$ cat config.mk
export PLATFORM = asap7
export DESIGN_NAME = quantum_scheduler
export DESIGN_NICKNAME = d
export VERILOG_FILES = /design/src/rtl/quantum_scheduler.sv
export SDC_FILE = /design/constraint.sdc
export NUM_CORES = 1
export LEC_CHECK = 0
export BUFFER_PORTS_ARGS = -buffer_cell BUFx2_ASAP7_75t_R
export CORE_AREA = 1.2 1.2 26.8 27
export CORNER = BC
export DETAILED_ROUTE_END_ITERATION = 8
export DIE_AREA = 0 0 28 28.2
export PLACE_DENSITY = 0.83
export SETUP_SLACK_MARGIN = 40.0
export SYNTH_ARGS = -nofsm -noshare
export SYNTH_HDL_FRONTEND = slang
export SYNTH_SLANG_ARGS = --single-unit
$ cat constraint.sdc
# times in ps, capacitances in fF
create_clock -name clk -period 1016 [get_ports clk]
set_clock_uncertainty 20 [all_clocks]
set_input_delay 101.6 -clock clk [delete_from_list [all_inputs] [get_ports clk]]
set_output_delay 101.6 -clock clk [all_outputs]
set_load 5 [all_outputs]
$ cat src/rtl/quantum_scheduler.sv
// quantum_scheduler: round-robin time-slice scheduler feeding the CPU PC mux.
// Counts retired instructions per slice, saves the interrupted PC on a
// switch, then scans the process table one index per cycle for the next
// runnable process.
//
// state    | meaning
// ---------+-----------------------------------------------------------
// IDLE     | waiting for start; outputs quiet
// RUN      | current process executing, retires counted against quantum
// SAVE     | write latched pc+1 into the current process' table entry
// SELECT   | examine one table index per cycle for the next active one
// DISPATCH | switch_req pulse with next_pc of the selected process
// DONE     | all_done pulse, no active process remains
module quantum_scheduler #(
    parameter int NPROC     = 10,
    parameter int PROC_SIZE = 300,
    parameter int QUANTUM   = 8,
    parameter int QW        = 8
) (
    input  logic        clk,
    input  logic        reset,
    input  logic        start,
    input  logic [3:0]  num_procs,
    input  logic        retire,
    input  logic        stall,
    input  logic [31:0] pc,
    input  logic        io_instr,
    input  logic        proc_end,
    output logic        switch_req,
    output logic [31:0] next_pc,
    output logic [3:0]  cur_proc,
    output logic        busy,
    output logic        all_done
);

    typedef enum logic [2:0] {
        S_IDLE,
        S_RUN,
        S_SAVE,
        S_SELECT,
        S_DISPATCH,
        S_DONE
    } state_t;

    localparam logic [3:0]    NPROC_W = 4'(NPROC);
    localparam logic [QW-1:0] QLAST   = QW'(QUANTUM - 1);

    state_t          state_q, state_d;
    logic [3:0]      n_q, n_d;
    logic [3:0]      scan_q, scan_d;
    logic [3:0]      scan_cnt_q, scan_cnt_d;
    logic [QW-1:0]   cnt_q, cnt_d;
    logic [31:0]     latch_q, latch_d;
    logic [NPROC:0]  active_q, active_d;
    logic [31:0]     saved_q [0:NPROC];
    logic [31:0]     saved_d [0:NPROC];
    logic            switch_req_q, switch_req_d;
    logic [31:0]     next_pc_q, next_pc_d;
    logic [3:0]      cur_proc_q, cur_proc_d;
    logic            busy_q, busy_d;
    logic            all_done_q, all_done_d;

    logic [3:0]      n_start;
    logic [3:0]      cand;
    logic            fire;

    // Clamped process count, next scan candidate (wraps n -> 1), valid retire.
    assign n_start = (num_procs > NPROC_W) ? NPROC_W : num_procs;
    assign cand    = (scan_q >= n_q) ? 4'd1 : scan_q + 4'd1;
    assign fire    = retire & ~stall;

    // Next-state, table updates and registered-output values.
    always_comb begin
        state_d      = state_q;
        n_d          = n_q;
        scan_d       = scan_q;
        scan_cnt_d   = scan_cnt_q;
        cnt_d        = cnt_q;
        latch_d      = latch_q;
        active_d     = active_q;
        saved_d      = saved_q;
        switch_req_d = 1'b0;
        all_done_d   = 1'b0;
        next_pc_d    = next_pc_q;
        cur_proc_d   = cur_proc_q;

        case (state_q)
            S_IDLE: begin
                if (start) begin
                    n_d = n_start;
                    for (int i = 1; i <= NPROC; i++) begin
                        active_d[4'(i)] = (i <= int'(n_start));
                        if (i <= int'(n_start)) begin
                            saved_d[4'(i)] = 32'(i) * 32'(PROC_SIZE);
                        end
                    end
                    // Scan starts at n so the first candidate wraps to index 1.
                    scan_d     = n_start;
                    scan_cnt_d = 4'd0;
                    if (n_start == 4'd0) begin
                        state_d    = S_DONE;
                        all_done_d = 1'b1;
                        cur_proc_d = 4'd0;
                    end else begin
                        state_d = S_SELECT;
                    end
                end
            end

            S_RUN: begin
                if (fire) begin
                    if (proc_end) begin
                        active_d[cur_proc_q] = 1'b0;
                        scan_d               = cur_proc_q;
                        scan_cnt_d           = 4'd0;
                        state_d              = S_SELECT;
                    end else if (io_instr || (cnt_q == QLAST)) begin
                        latch_d = pc + 32'd1;
                        state_d = S_SAVE;
                    end else begin
                        cnt_d = cnt_q + QW'(1);
                    end
                end
            end

            S_SAVE: begin
                saved_d[cur_proc_q] = latch_q;
                scan_d              = cur_proc_q;
                scan_cnt_d          = 4'd0;
                state_d             = S_SELECT;
            end

            S_SELECT: begin
                if (active_q[cand]) begin
                    state_d      = S_DISPATCH;
                    switch_req_d = 1'b1;
                    next_pc_d    = saved_q[cand];
                    cur_proc_d   = cand;
                    cnt_d        = '0;
                end else begin
                    scan_d     = cand;
                    scan_cnt_d = scan_cnt_q + 4'd1;
                    // The current process is examined last, so n misses means none left.
                    if ((scan_cnt_q + 4'd1) == n_q) begin
                        state_d    = S_DONE;
                        all_done_d = 1'b1;
                        cur_proc_d = 4'd0;
                    end
                end
            end

            S_DISPATCH: state_d = S_RUN;

            S_DONE: state_d = S_IDLE;

            default: state_d = S_IDLE;
        endcase

        busy_d = (state_d != S_IDLE);
    end

    // FSM state register.
    always_ff @(posedge clk or posedge reset) begin
        if (reset) begin
            state_q <= S_IDLE;
        end else begin
            state_q <= state_d;
        end
    end

    // Process table, slice counter, scan pointer and registered outputs.
    always_ff @(posedge clk or posedge reset) begin
        if (reset) begin
            n_q          <= 4'd0;
            scan_q       <= 4'd0;
            scan_cnt_q   <= 4'd0;
            cnt_q        <= '0;
            latch_q      <= 32'd0;
            active_q     <= '0;
            for (int i = 0; i <= NPROC; i++) begin
                saved_q[i] <= 32'd0;
            end
            switch_req_q <= 1'b0;
            next_pc_q    <= 32'd0;
            cur_proc_q   <= 4'd0;
            busy_q       <= 1'b0;
            all_done_q   <= 1'b0;
        end else begin
            n_q          <= n_d;
            scan_q       <= scan_d;
            scan_cnt_q   <= scan_cnt_d;
            cnt_q        <= cnt_d;
            latch_q      <= latch_d;
            active_q     <= active_d;
            saved_q      <= saved_d;
            switch_req_q <= switch_req_d;
            next_pc_q    <= next_pc_d;
            cur_proc_q   <= cur_proc_d;
            busy_q       <= busy_d;
            all_done_q   <= all_done_d;
        end
    end

    assign switch_req = switch_req_q;
    assign next_pc    = next_pc_q;
    assign cur_proc   = cur_proc_q;
    assign busy       = busy_q;
    assign all_done   = all_done_q;

endmodule

==> results of run 1 <==
-- sequential cells by signal, summed over array words and instances, names as in the netlist, 3 cells and up --
register / cells
scan_q: 4
latch_q: 32
next_pc: 32
scan_cnt_q: 4
active_q: 11
n_q: 4
cnt_q: 8
cur_proc: 4
state_q: 3
saved_q: 352
-- path summary, 6_finish.rpt --
| path | to | slack, ps | cells past startpoint |
|---|---|---|---|
| max | next_pc[16] | 309 | 10 |
| min | saved_q[2] | 14 | 2 |
| max reg2reg | next_pc[16] | 309 | 10 |
| min reg2reg | saved_q[0] | 18 | 1 |
| max in group asynchronous | saved_q[127] | 685 | 4 |
| min in group clk | saved_q[0] | 18 | 1 |
-- logic make-up after synthesis --
family          synth area share [%]
compound gates                  30.8
xor+xnor                        1.23
fa+ha+maj                     0.0370
buf+inv                         6.57
flops                           48.8
other cells                   0.0123
simple gates                    12.5
-- cell type report --
| class | count | area [sq um] |
|---|---|---|
| Multi-Input combinational cell | 1367 | 159 |
| Timing Repair Buffer | 113 | 9.23 |
| Inverter | 103 | 4.62 |
| Clock inverter | 9 | 0.787 |
| Fill cell | 3077 | 273 |
| Clock buffer | 32 | 8.38 |
| Tie cell | 457 | 20.0 |
| Sequential cell | 457 | 173 |
| Tap cell | 238 | 6.94 |
-- per-layer routing --
| metal | part of all wire [%] | GRT usage, % |
|---|---|---|
| M7 | 0.070 | 0.0847 |
| M3 | 50 | 26.4 |
| M2 | 30 | 29.8 |
| M6 | 0.012 | 0 |
| M5 | 1.6 | 1.54 |
| M4 | 18 | 4.21 |
-- through the flow --
stage / cells / utilization [%]
floorplan: 2634 / -
global placement: 2733 / 56.8
detailed placement: 2735 / 56.9
CTS: 2776 / 58.3
global route: 2776 / 58.3
finish: 2776 / 58.3
-- worst max-delay path: stages, from the launching register on --
cell and delay, ps:
DFFASRHQNx1 45, BUFx6f 29, INVx2 78, AO211x2 39, AO32x2 60, NOR2x2 69
AO32x1 46, AO32x1 24, BUFx3 40, NAND2x1 133, OA21x2 40
-- cells in the mapped netlist (2+ instances only) --
library cell | instances | area [sq um]
AND2x2 | 89 | 7.79
AND3x1 | 120 | 10.5
AND4x1 | 4 | 0.408
AND5x2 | 3 | 0.875
AO21x1 | 95 | 8.31
AO221x1 | 65 | 9.48
AO22x1 | 5 | 0.656
AO31x2 | 2 | 0.467
AO32x1 | 60 | 7.00
AOI211x1 | 63 | 11.0
AOI21x1 | 147 | 17.1
AOI22x1 | 6 | 0.875
BUFx2 | 226 | 16.5
BUFx3 | 19 | 1.66
BUFx4f | 3 | 0.350
BUFx6f | 2 | 0.292
DFFASRHQNx1 | 457 | 173
INVx1 | 101 | 4.42
NAND2x1 | 79 | 6.91
NAND3x1 | 33 | 5.29
NOR2x1 | 18 | 1.57
NOR3x1 | 4 | 0.642
OA211x2 | 11 | 1.28
OA21x2 | 164 | 16.7
OAI21x1 | 28 | 3.27
OAI22x1 | 225 | 32.8
OR2x2 | 43 | 3.76
OR3x1 | 62 | 5.42
OR4x1 | 5 | 0.510
XNOR2x2 | 10 | 1.60
XOR2x1 | 3 | 0.525
XOR2x2 | 14 | 2.25
-- where the power goes --
group	leakage, uW	internal (uW)	switching [uW]
Clock	0.00884	236	239
Sequential	0.0503	855	249
Combinational	0.104	789	1190
==> results.md, run 1 <==
- Outcome: finished clean
- Mean Syn Cell Area: 0.163 sq um
- Post-CTS setup buffers: 0
- Final Cell Area: 382 sq um
- Worst hold slack: 14.1 ps
- Synth Warn #: 1
- Synth unique cells: 44
- Die Ht: 28.2 um
- Final Wtd Congestion: approximately 0.6
- Synth async-reset ratio: 100%
- HP Class: primary input to asynchronous set/reset pin
- Htree depth: 1
- Final net count: approximately 2600
- Crit path kind: flip-flop to flip-flop
- Row count: between 90 and 100
- Total power: roughly 3600 uW
- Commonest non-fill, non-tap cells in the layout: DFFASRHQNx1, TIEHIx1, OAI22x1
- M4 routed WL: 1550 um
- Count of cells resized by post-cts repair: 0
- CTS buffer count: 23
- WP data required: 1050 ps
- Mapped cell area: 355 sq um
- Starting Density: 54.2%
- DIE AREA: around 790 sq um
- Pwr per Cell Area: 9320 nW/um^2
- # IOs: a little over 80
- Wl on M2: roughly 2600 um
- # clock sinks: 457
- Synth Flop Type: DFFASRHQNx1
- Total Routed Length: between 8000 and 9000 um
- Setup WS pre-CTS: 343 ps
- Max Root-Sink Buffers: 3
- Final setup viols: 0
- DP Area: 373 sq um
- Final Hold Violating Endpoints: 0
- Max_slew headroom: 5.09%
- WL/cell: 3.09 um
- Seq/Total Area, Yosys: a little under 50%
- All-Layer GR Usage: between 10% and 20%
- Die Wd: 28 um
- Tcrit/Tclk final: 69.6%
- FF-to-FF Start: scan_q[1]
- Diode count: 0
- Worst EP arrival: approximately 740 ps
- GRT overflow: 0
- RSZ-0062 raised after global routing: false
- Global-route wire length before repair: 12900 um
- Leak: approximately 0.16 uW
- Routed Antenna Nets: 0
- Crit path launch: scan_q[1]
- Vias per cell: approximately 9
- Post-Syn Instances: 2178
- Fin Setup TNS: 0 ps
- Worst Tran Pin Value: 304 ps
- # Max-Cap Violations: 0
- Port bufs: 81
- Number of global-route vias before repair: approximately 22000
- Synthesis-stage register bit count: 457
- Clock transition at path regs: ~23 ps
- Final Max Tran Viols: 0
- Worst-Skew Late Latency: approximately 76 ps
- Hold-fix buffers, CTS: 0
- Worst Setup Start Kind: flip-flop
- Worst setup margin: 309 ps
- Crit path max fanout: 104
- Core area: roughly 660 sq um
- DR vias: 25000
- Post-detail-place hpwl: 5370 um
- Drt initial violations: 902
- DRC: 0
- Area Overhead vs Synth: 7.52%
- DR pass1 iterations: 4
- CTS tree: done
- Tmin final: 707 ps
- M3 WL: 4320 um
- Share of layout cells above drive strength 1: 19.8%
- Pin count of the biggest net entering global routing: 127
- CTS Root Cell: BUFx8
- FMAX: 1410 MHz
- CP Capture Type: flip-flop
- VDD IR max: between 6 and 7 mV
Power figures use the tool's default switching activity.
==> run 2: changes to the inputs <==
--- a/config.mk
+++ b/config.mk
@@ -5,11 +5,12 @@
 export SDC_FILE = /design/constraint.sdc
 export NUM_CORES = 1
 export LEC_CHECK = 0
+export ABC_AREA = 1
 export BUFFER_PORTS_ARGS = -buffer_cell BUFx2_ASAP7_75t_R
-export CORE_AREA = 1.2 1.2 26.8 27
+export CORE_AREA = 1.2 1.2 27.1 27.3
 export CORNER = BC
 export DETAILED_ROUTE_END_ITERATION = 8
-export DIE_AREA = 0 0 28 28.2
+export DIE_AREA = 0 0 28.3 28.5
 export PLACE_DENSITY = 0.83
 export SETUP_SLACK_MARGIN = 40.0
 export SYNTH_ARGS = -nofsm -noshare
==> constraint.sdc (replaced) <==
# times in ps, capacitances in fF
create_clock -name clk -period 570 [get_ports clk]
set_clock_uncertainty 20 [all_clocks]
set_input_delay 57 -clock clk [delete_from_list [all_inputs] [get_ports clk]]
set_output_delay 57 -clock clk [all_outputs]
set_load 5 [all_outputs]
==> results.md, run 2 <==
- Final net count: 3076 (+20%)
- Hold-fix buffers, CTS: 40 (+40)
- Routed Antenna Nets: 0 (unchanged)
- Area Overhead vs Synth: 10.3%
- Pin count of the biggest net entering global routing: 124 (-2.4%)
- Crit-path most repeated cell: NAND2x1
- WL/cell: 2.60 um (-16%)
- Post-detail-place hpwl: 5260 um (-2.1%)
- GRT overflow: 0 (unchanged)
- CP bufs+invs: 4 (+1)
- DP Area: 389 sq um (+4.4%)
- Post-CTS setup buffers: 0 (unchanged)
- Top cell family by delay on the critical path: buffers and inverters
- Crit path max fanout: 42 (-60%)
- DRC: 0 (unchanged)
- Final Wtd Congestion: 0.575 (-3.1%)
- Setup WS pre-CTS: 140 ps (-203 ps)
- Worst Setup Start Kind: flip-flop
- Failing checks: negative hold slack
- FMAX: 2290 MHz (+62%)
- FILL cells: 3200 (+4.0%)
- Sequential Power Share: 28.6% (-2.4 points)
- Worst-Skew Late Latency: 77 ps (about the same)
- Worst Tran Pin Value: 286 ps (-17.5 ps)
- Worst EP arrival: 477 ps (-264 ps)
- Post-Syn Instances: 2570 (+18%)
- CTS tree: done
- Yosys top cell area share: 47.5% (-1.3 points)
- Synth Warn #: 1 (unchanged)
- Clock power share: 12.9% (-0.5 points)
- Reg with most FFs: saved_q
- Area leader, netlist: DFFASRHQNx1
- Cell at the slowest stage of the critical path: DFFASRHQNx1
- CTS buffer count: 24 (+4.3%)
- Row count: 96 (+1.1%)
- Final setup viols: 0 (unchanged)
- Mapped cell area: 365 sq um (+2.7%)
- Synth unique cells: 35 (-20%)
- Leak: 0.180 uW (+11%)
- # Max-Cap Violations: 0 (unchanged)
- Drt initial violations: 828 (-8.2%)
- Tcrit/Tclk final: 76.8% (+7.2 points)
- Max reg flops: 352 (unchanged)
- Leading cell types by total area after synthesis: DFFASRHQNx1, OAI21x1, AO32x1, NOR2x1, NAND2x1
- Port bufs: 81 (unchanged)
- Diode count: 0 (unchanged)
- Count of cells resized by post-cts repair: 0 (unchanged)
- Slowest stage delay, CP: 68 ps (-65 ps)
- # IOs: 82 (unchanged)
- Starting Density: 54.5% (+0.33 points)
- WP data required: 610 ps (-440 ps)
- Outcome: finished, violations left
- Max_slew headroom: 10.6% (+5.5 points)
- HP Class: primary input to asynchronous set/reset pin
- Die Ht: 28.5 um (+1.1%)
- CP cell instances: INVx2 > NOR2x1 > OAI21x1 > AOI21x1 > NAND2x1 > BUFx3 > NAND2x1 > INVx1 > BUFx3 > OAI21x1 > OAI21x1 > AOI21x1 > NAND2x1 > NAND2x1
- Synthesis-stage register bit count: 457 (unchanged)
- Worst setup margin: 132 ps (-176 ps)
- DIE AREA: 807 sq um (+2.1%)
- Global-route wire length before repair: 13100 um (+2.0%)
- All-Layer GR Usage: 12.5% (-0.16 points)
- Mean Syn Cell Area: 0.142 sq um (-13%)
- Final Hold Violating Endpoints: 1 (+1)
- Net Sw Frac: 48.9% (+1.7 points)
- Cell Int Power: 3530 uW (+88%)
- Final Cell Area: 402 sq um (+5.4%)
- Seq/Total Area, Yosys: 47.5% (-1.3 points)
- Flop2flop setup slack: 132 ps (-176 ps)
- Htree depth: 1 (unchanged)
- Total Routed Length: 8540 um (-0.36%)
- RSZ-0062 raised after global routing: false
- Commonest non-fill, non-tap cells in the layout: DFFASRHQNx1, TIEHIx1, INVx1
- Synth async-reset ratio: 100% (unchanged)
- Pwr per Cell Area: 17100 nW/um^2 (+84%)
- DR vias: 26200 (+4.9%)
- Worst hold slack: -0.310 ps (-14.4 ps)
- Final Max Tran Viols: 0 (unchanged)
- Number of global-route vias before repair: 23700 (+9.2%)
- Die Wd: 28.3 um (+1.1%)
- Share of layout cells above drive strength 1: 14.7% (-5.1 points)
- P_sw: 3370 uW (+100%)
- DR pass1 iterations: 4 (unchanged)
- Synth Flop Type: DFFASRHQNx1
- VDD IR max: 13.4 mV (+95%)
- Top post-synthesis cells by count: DFFASRHQNx1, INVx1, NOR2x1
- Core area: 669 sq um (+2.1%)
- Combinational share of power: 58.5% (+2.9 points)
- Vias per cell: 7.96 (-11%)
- Max Root-Sink Buffers: 3 (unchanged)
- Crit path kind: flip-flop to flip-flop
- Fin Setup TNS: 0 ps (unchanged)
- Clock transition at path regs: 14 ps (-9 ps)
- # clock sinks: 457 (unchanged)
- Tmin final: 438 ps (-270 ps)
- CP Capture Type: flip-flop
- Most common cell in the synthesized netlist: DFFASRHQNx1
- CTS Root Cell: BUFx8
[run 2: cell count changes in the layout (fill, tap and decap cells not counted), moves of 92 or more]
| cell | change |
|---|---|
| AO21x1 | +114 |
| AO32x1 | +137 |
| AOI21x1 | -92 |
| INVx1 | +314 |
| NAND2x1 | +127 |
| NOR2x1 | +207 |
| OAI21x1 | +186 |
| OAI22x1 | -223 |
[run 2: cell families (layout without fill, tap and decap cells)]
group | after synthesis | count (layout) | synth area share, %
compound gates | 883 | 883 | 27.4
xor+xnor | 31 | 31 | 1.36
buf+inv | 602 | 626 | 8.77
flops | 457 | 457 | 47.5
other cells | 1 | 457 | 0.0120
simple gates | 596 | 596 | 14.9
[run 2: final timing paths]
check / end / start / cells after the start
setup / recovery: scan_q[3] / scan_q[0] / 14
hold / removal: switch_req / reset / 4
setup reg to reg: scan_q[3] / scan_q[0] / 14
hold reg to reg: next_pc[18] / next_pc[18] / 1
max in group asynchronous: saved_q[80] / reset / 5
min in group clk: latch_q[21] / pc[21] / 4
[run 2: layer usage]
layer  up-vias  routed length (um)  track usage (%)
M1        9100                   -                -
M2       14400                2540             30.0
M3        2515                4390             26.8
M4         137                1500             3.08
M5           0                 111             1.17
M6           0                   0                0
M7           -                   0                0
[run 2: final cells by class]
| cell class | count | area, sq um | share of cell area, % |
|---|---|---|---|
| inverter | 420 | 18.5 | 4.60 |
| tap | 241 | 7.03 | 1.75 |
| multi-input combinational | 1510 | 160 | 39.7 |
| timing repair buffer | 163 | 13.4 | 3.33 |
| tie | 457 | 20.0 | 4.97 |
| clock inverter | 9 | 1.34 | 0.333 |
| clock buffer | 34 | 8.97 | 2.23 |
| sequential | 457 | 173 | 43.0 |
[run 2: worst register-to-register path, stage delays in order (launching register included)]
cell	delay, ps
DFFASRHQNx1	68
INVx2	22
NOR2x1	14
OAI21x1	9
AOI21x1	26
NAND2x1	11
BUFx3	42
NAND2x1	39
INVx1	9
BUFx3	53
OAI21x1	22
OAI21x1	22
AOI21x1	39
NAND2x1	14
NAND2x1	12
[run 2: metrics by stage]
step                      utilization (%)  instances  total power [uW]
after floorplan                         -       3026              5430
after global placement               58.2       3206              5890
after detailed placement             58.2       3206              5950
after CTS                            60.1       3289              6830
after global routing                 60.1       3291              7080
final                                60.1       3291              6900
[run 2: power by group through the flow]
stage | Sequential [uW] | Clock [uW] | Combinational (uW)
2_1_floorplan | 1940 | 0 | 3490
3_3_place_gp | 1980 | 0 | 3900
3_5_place_dp | 1990 | 0 | 3950
4_1_cts | 1970 | 887 | 3970
5_1_grt | 1990 | 920 | 4170
6_report | 1970 | 892 | 4040
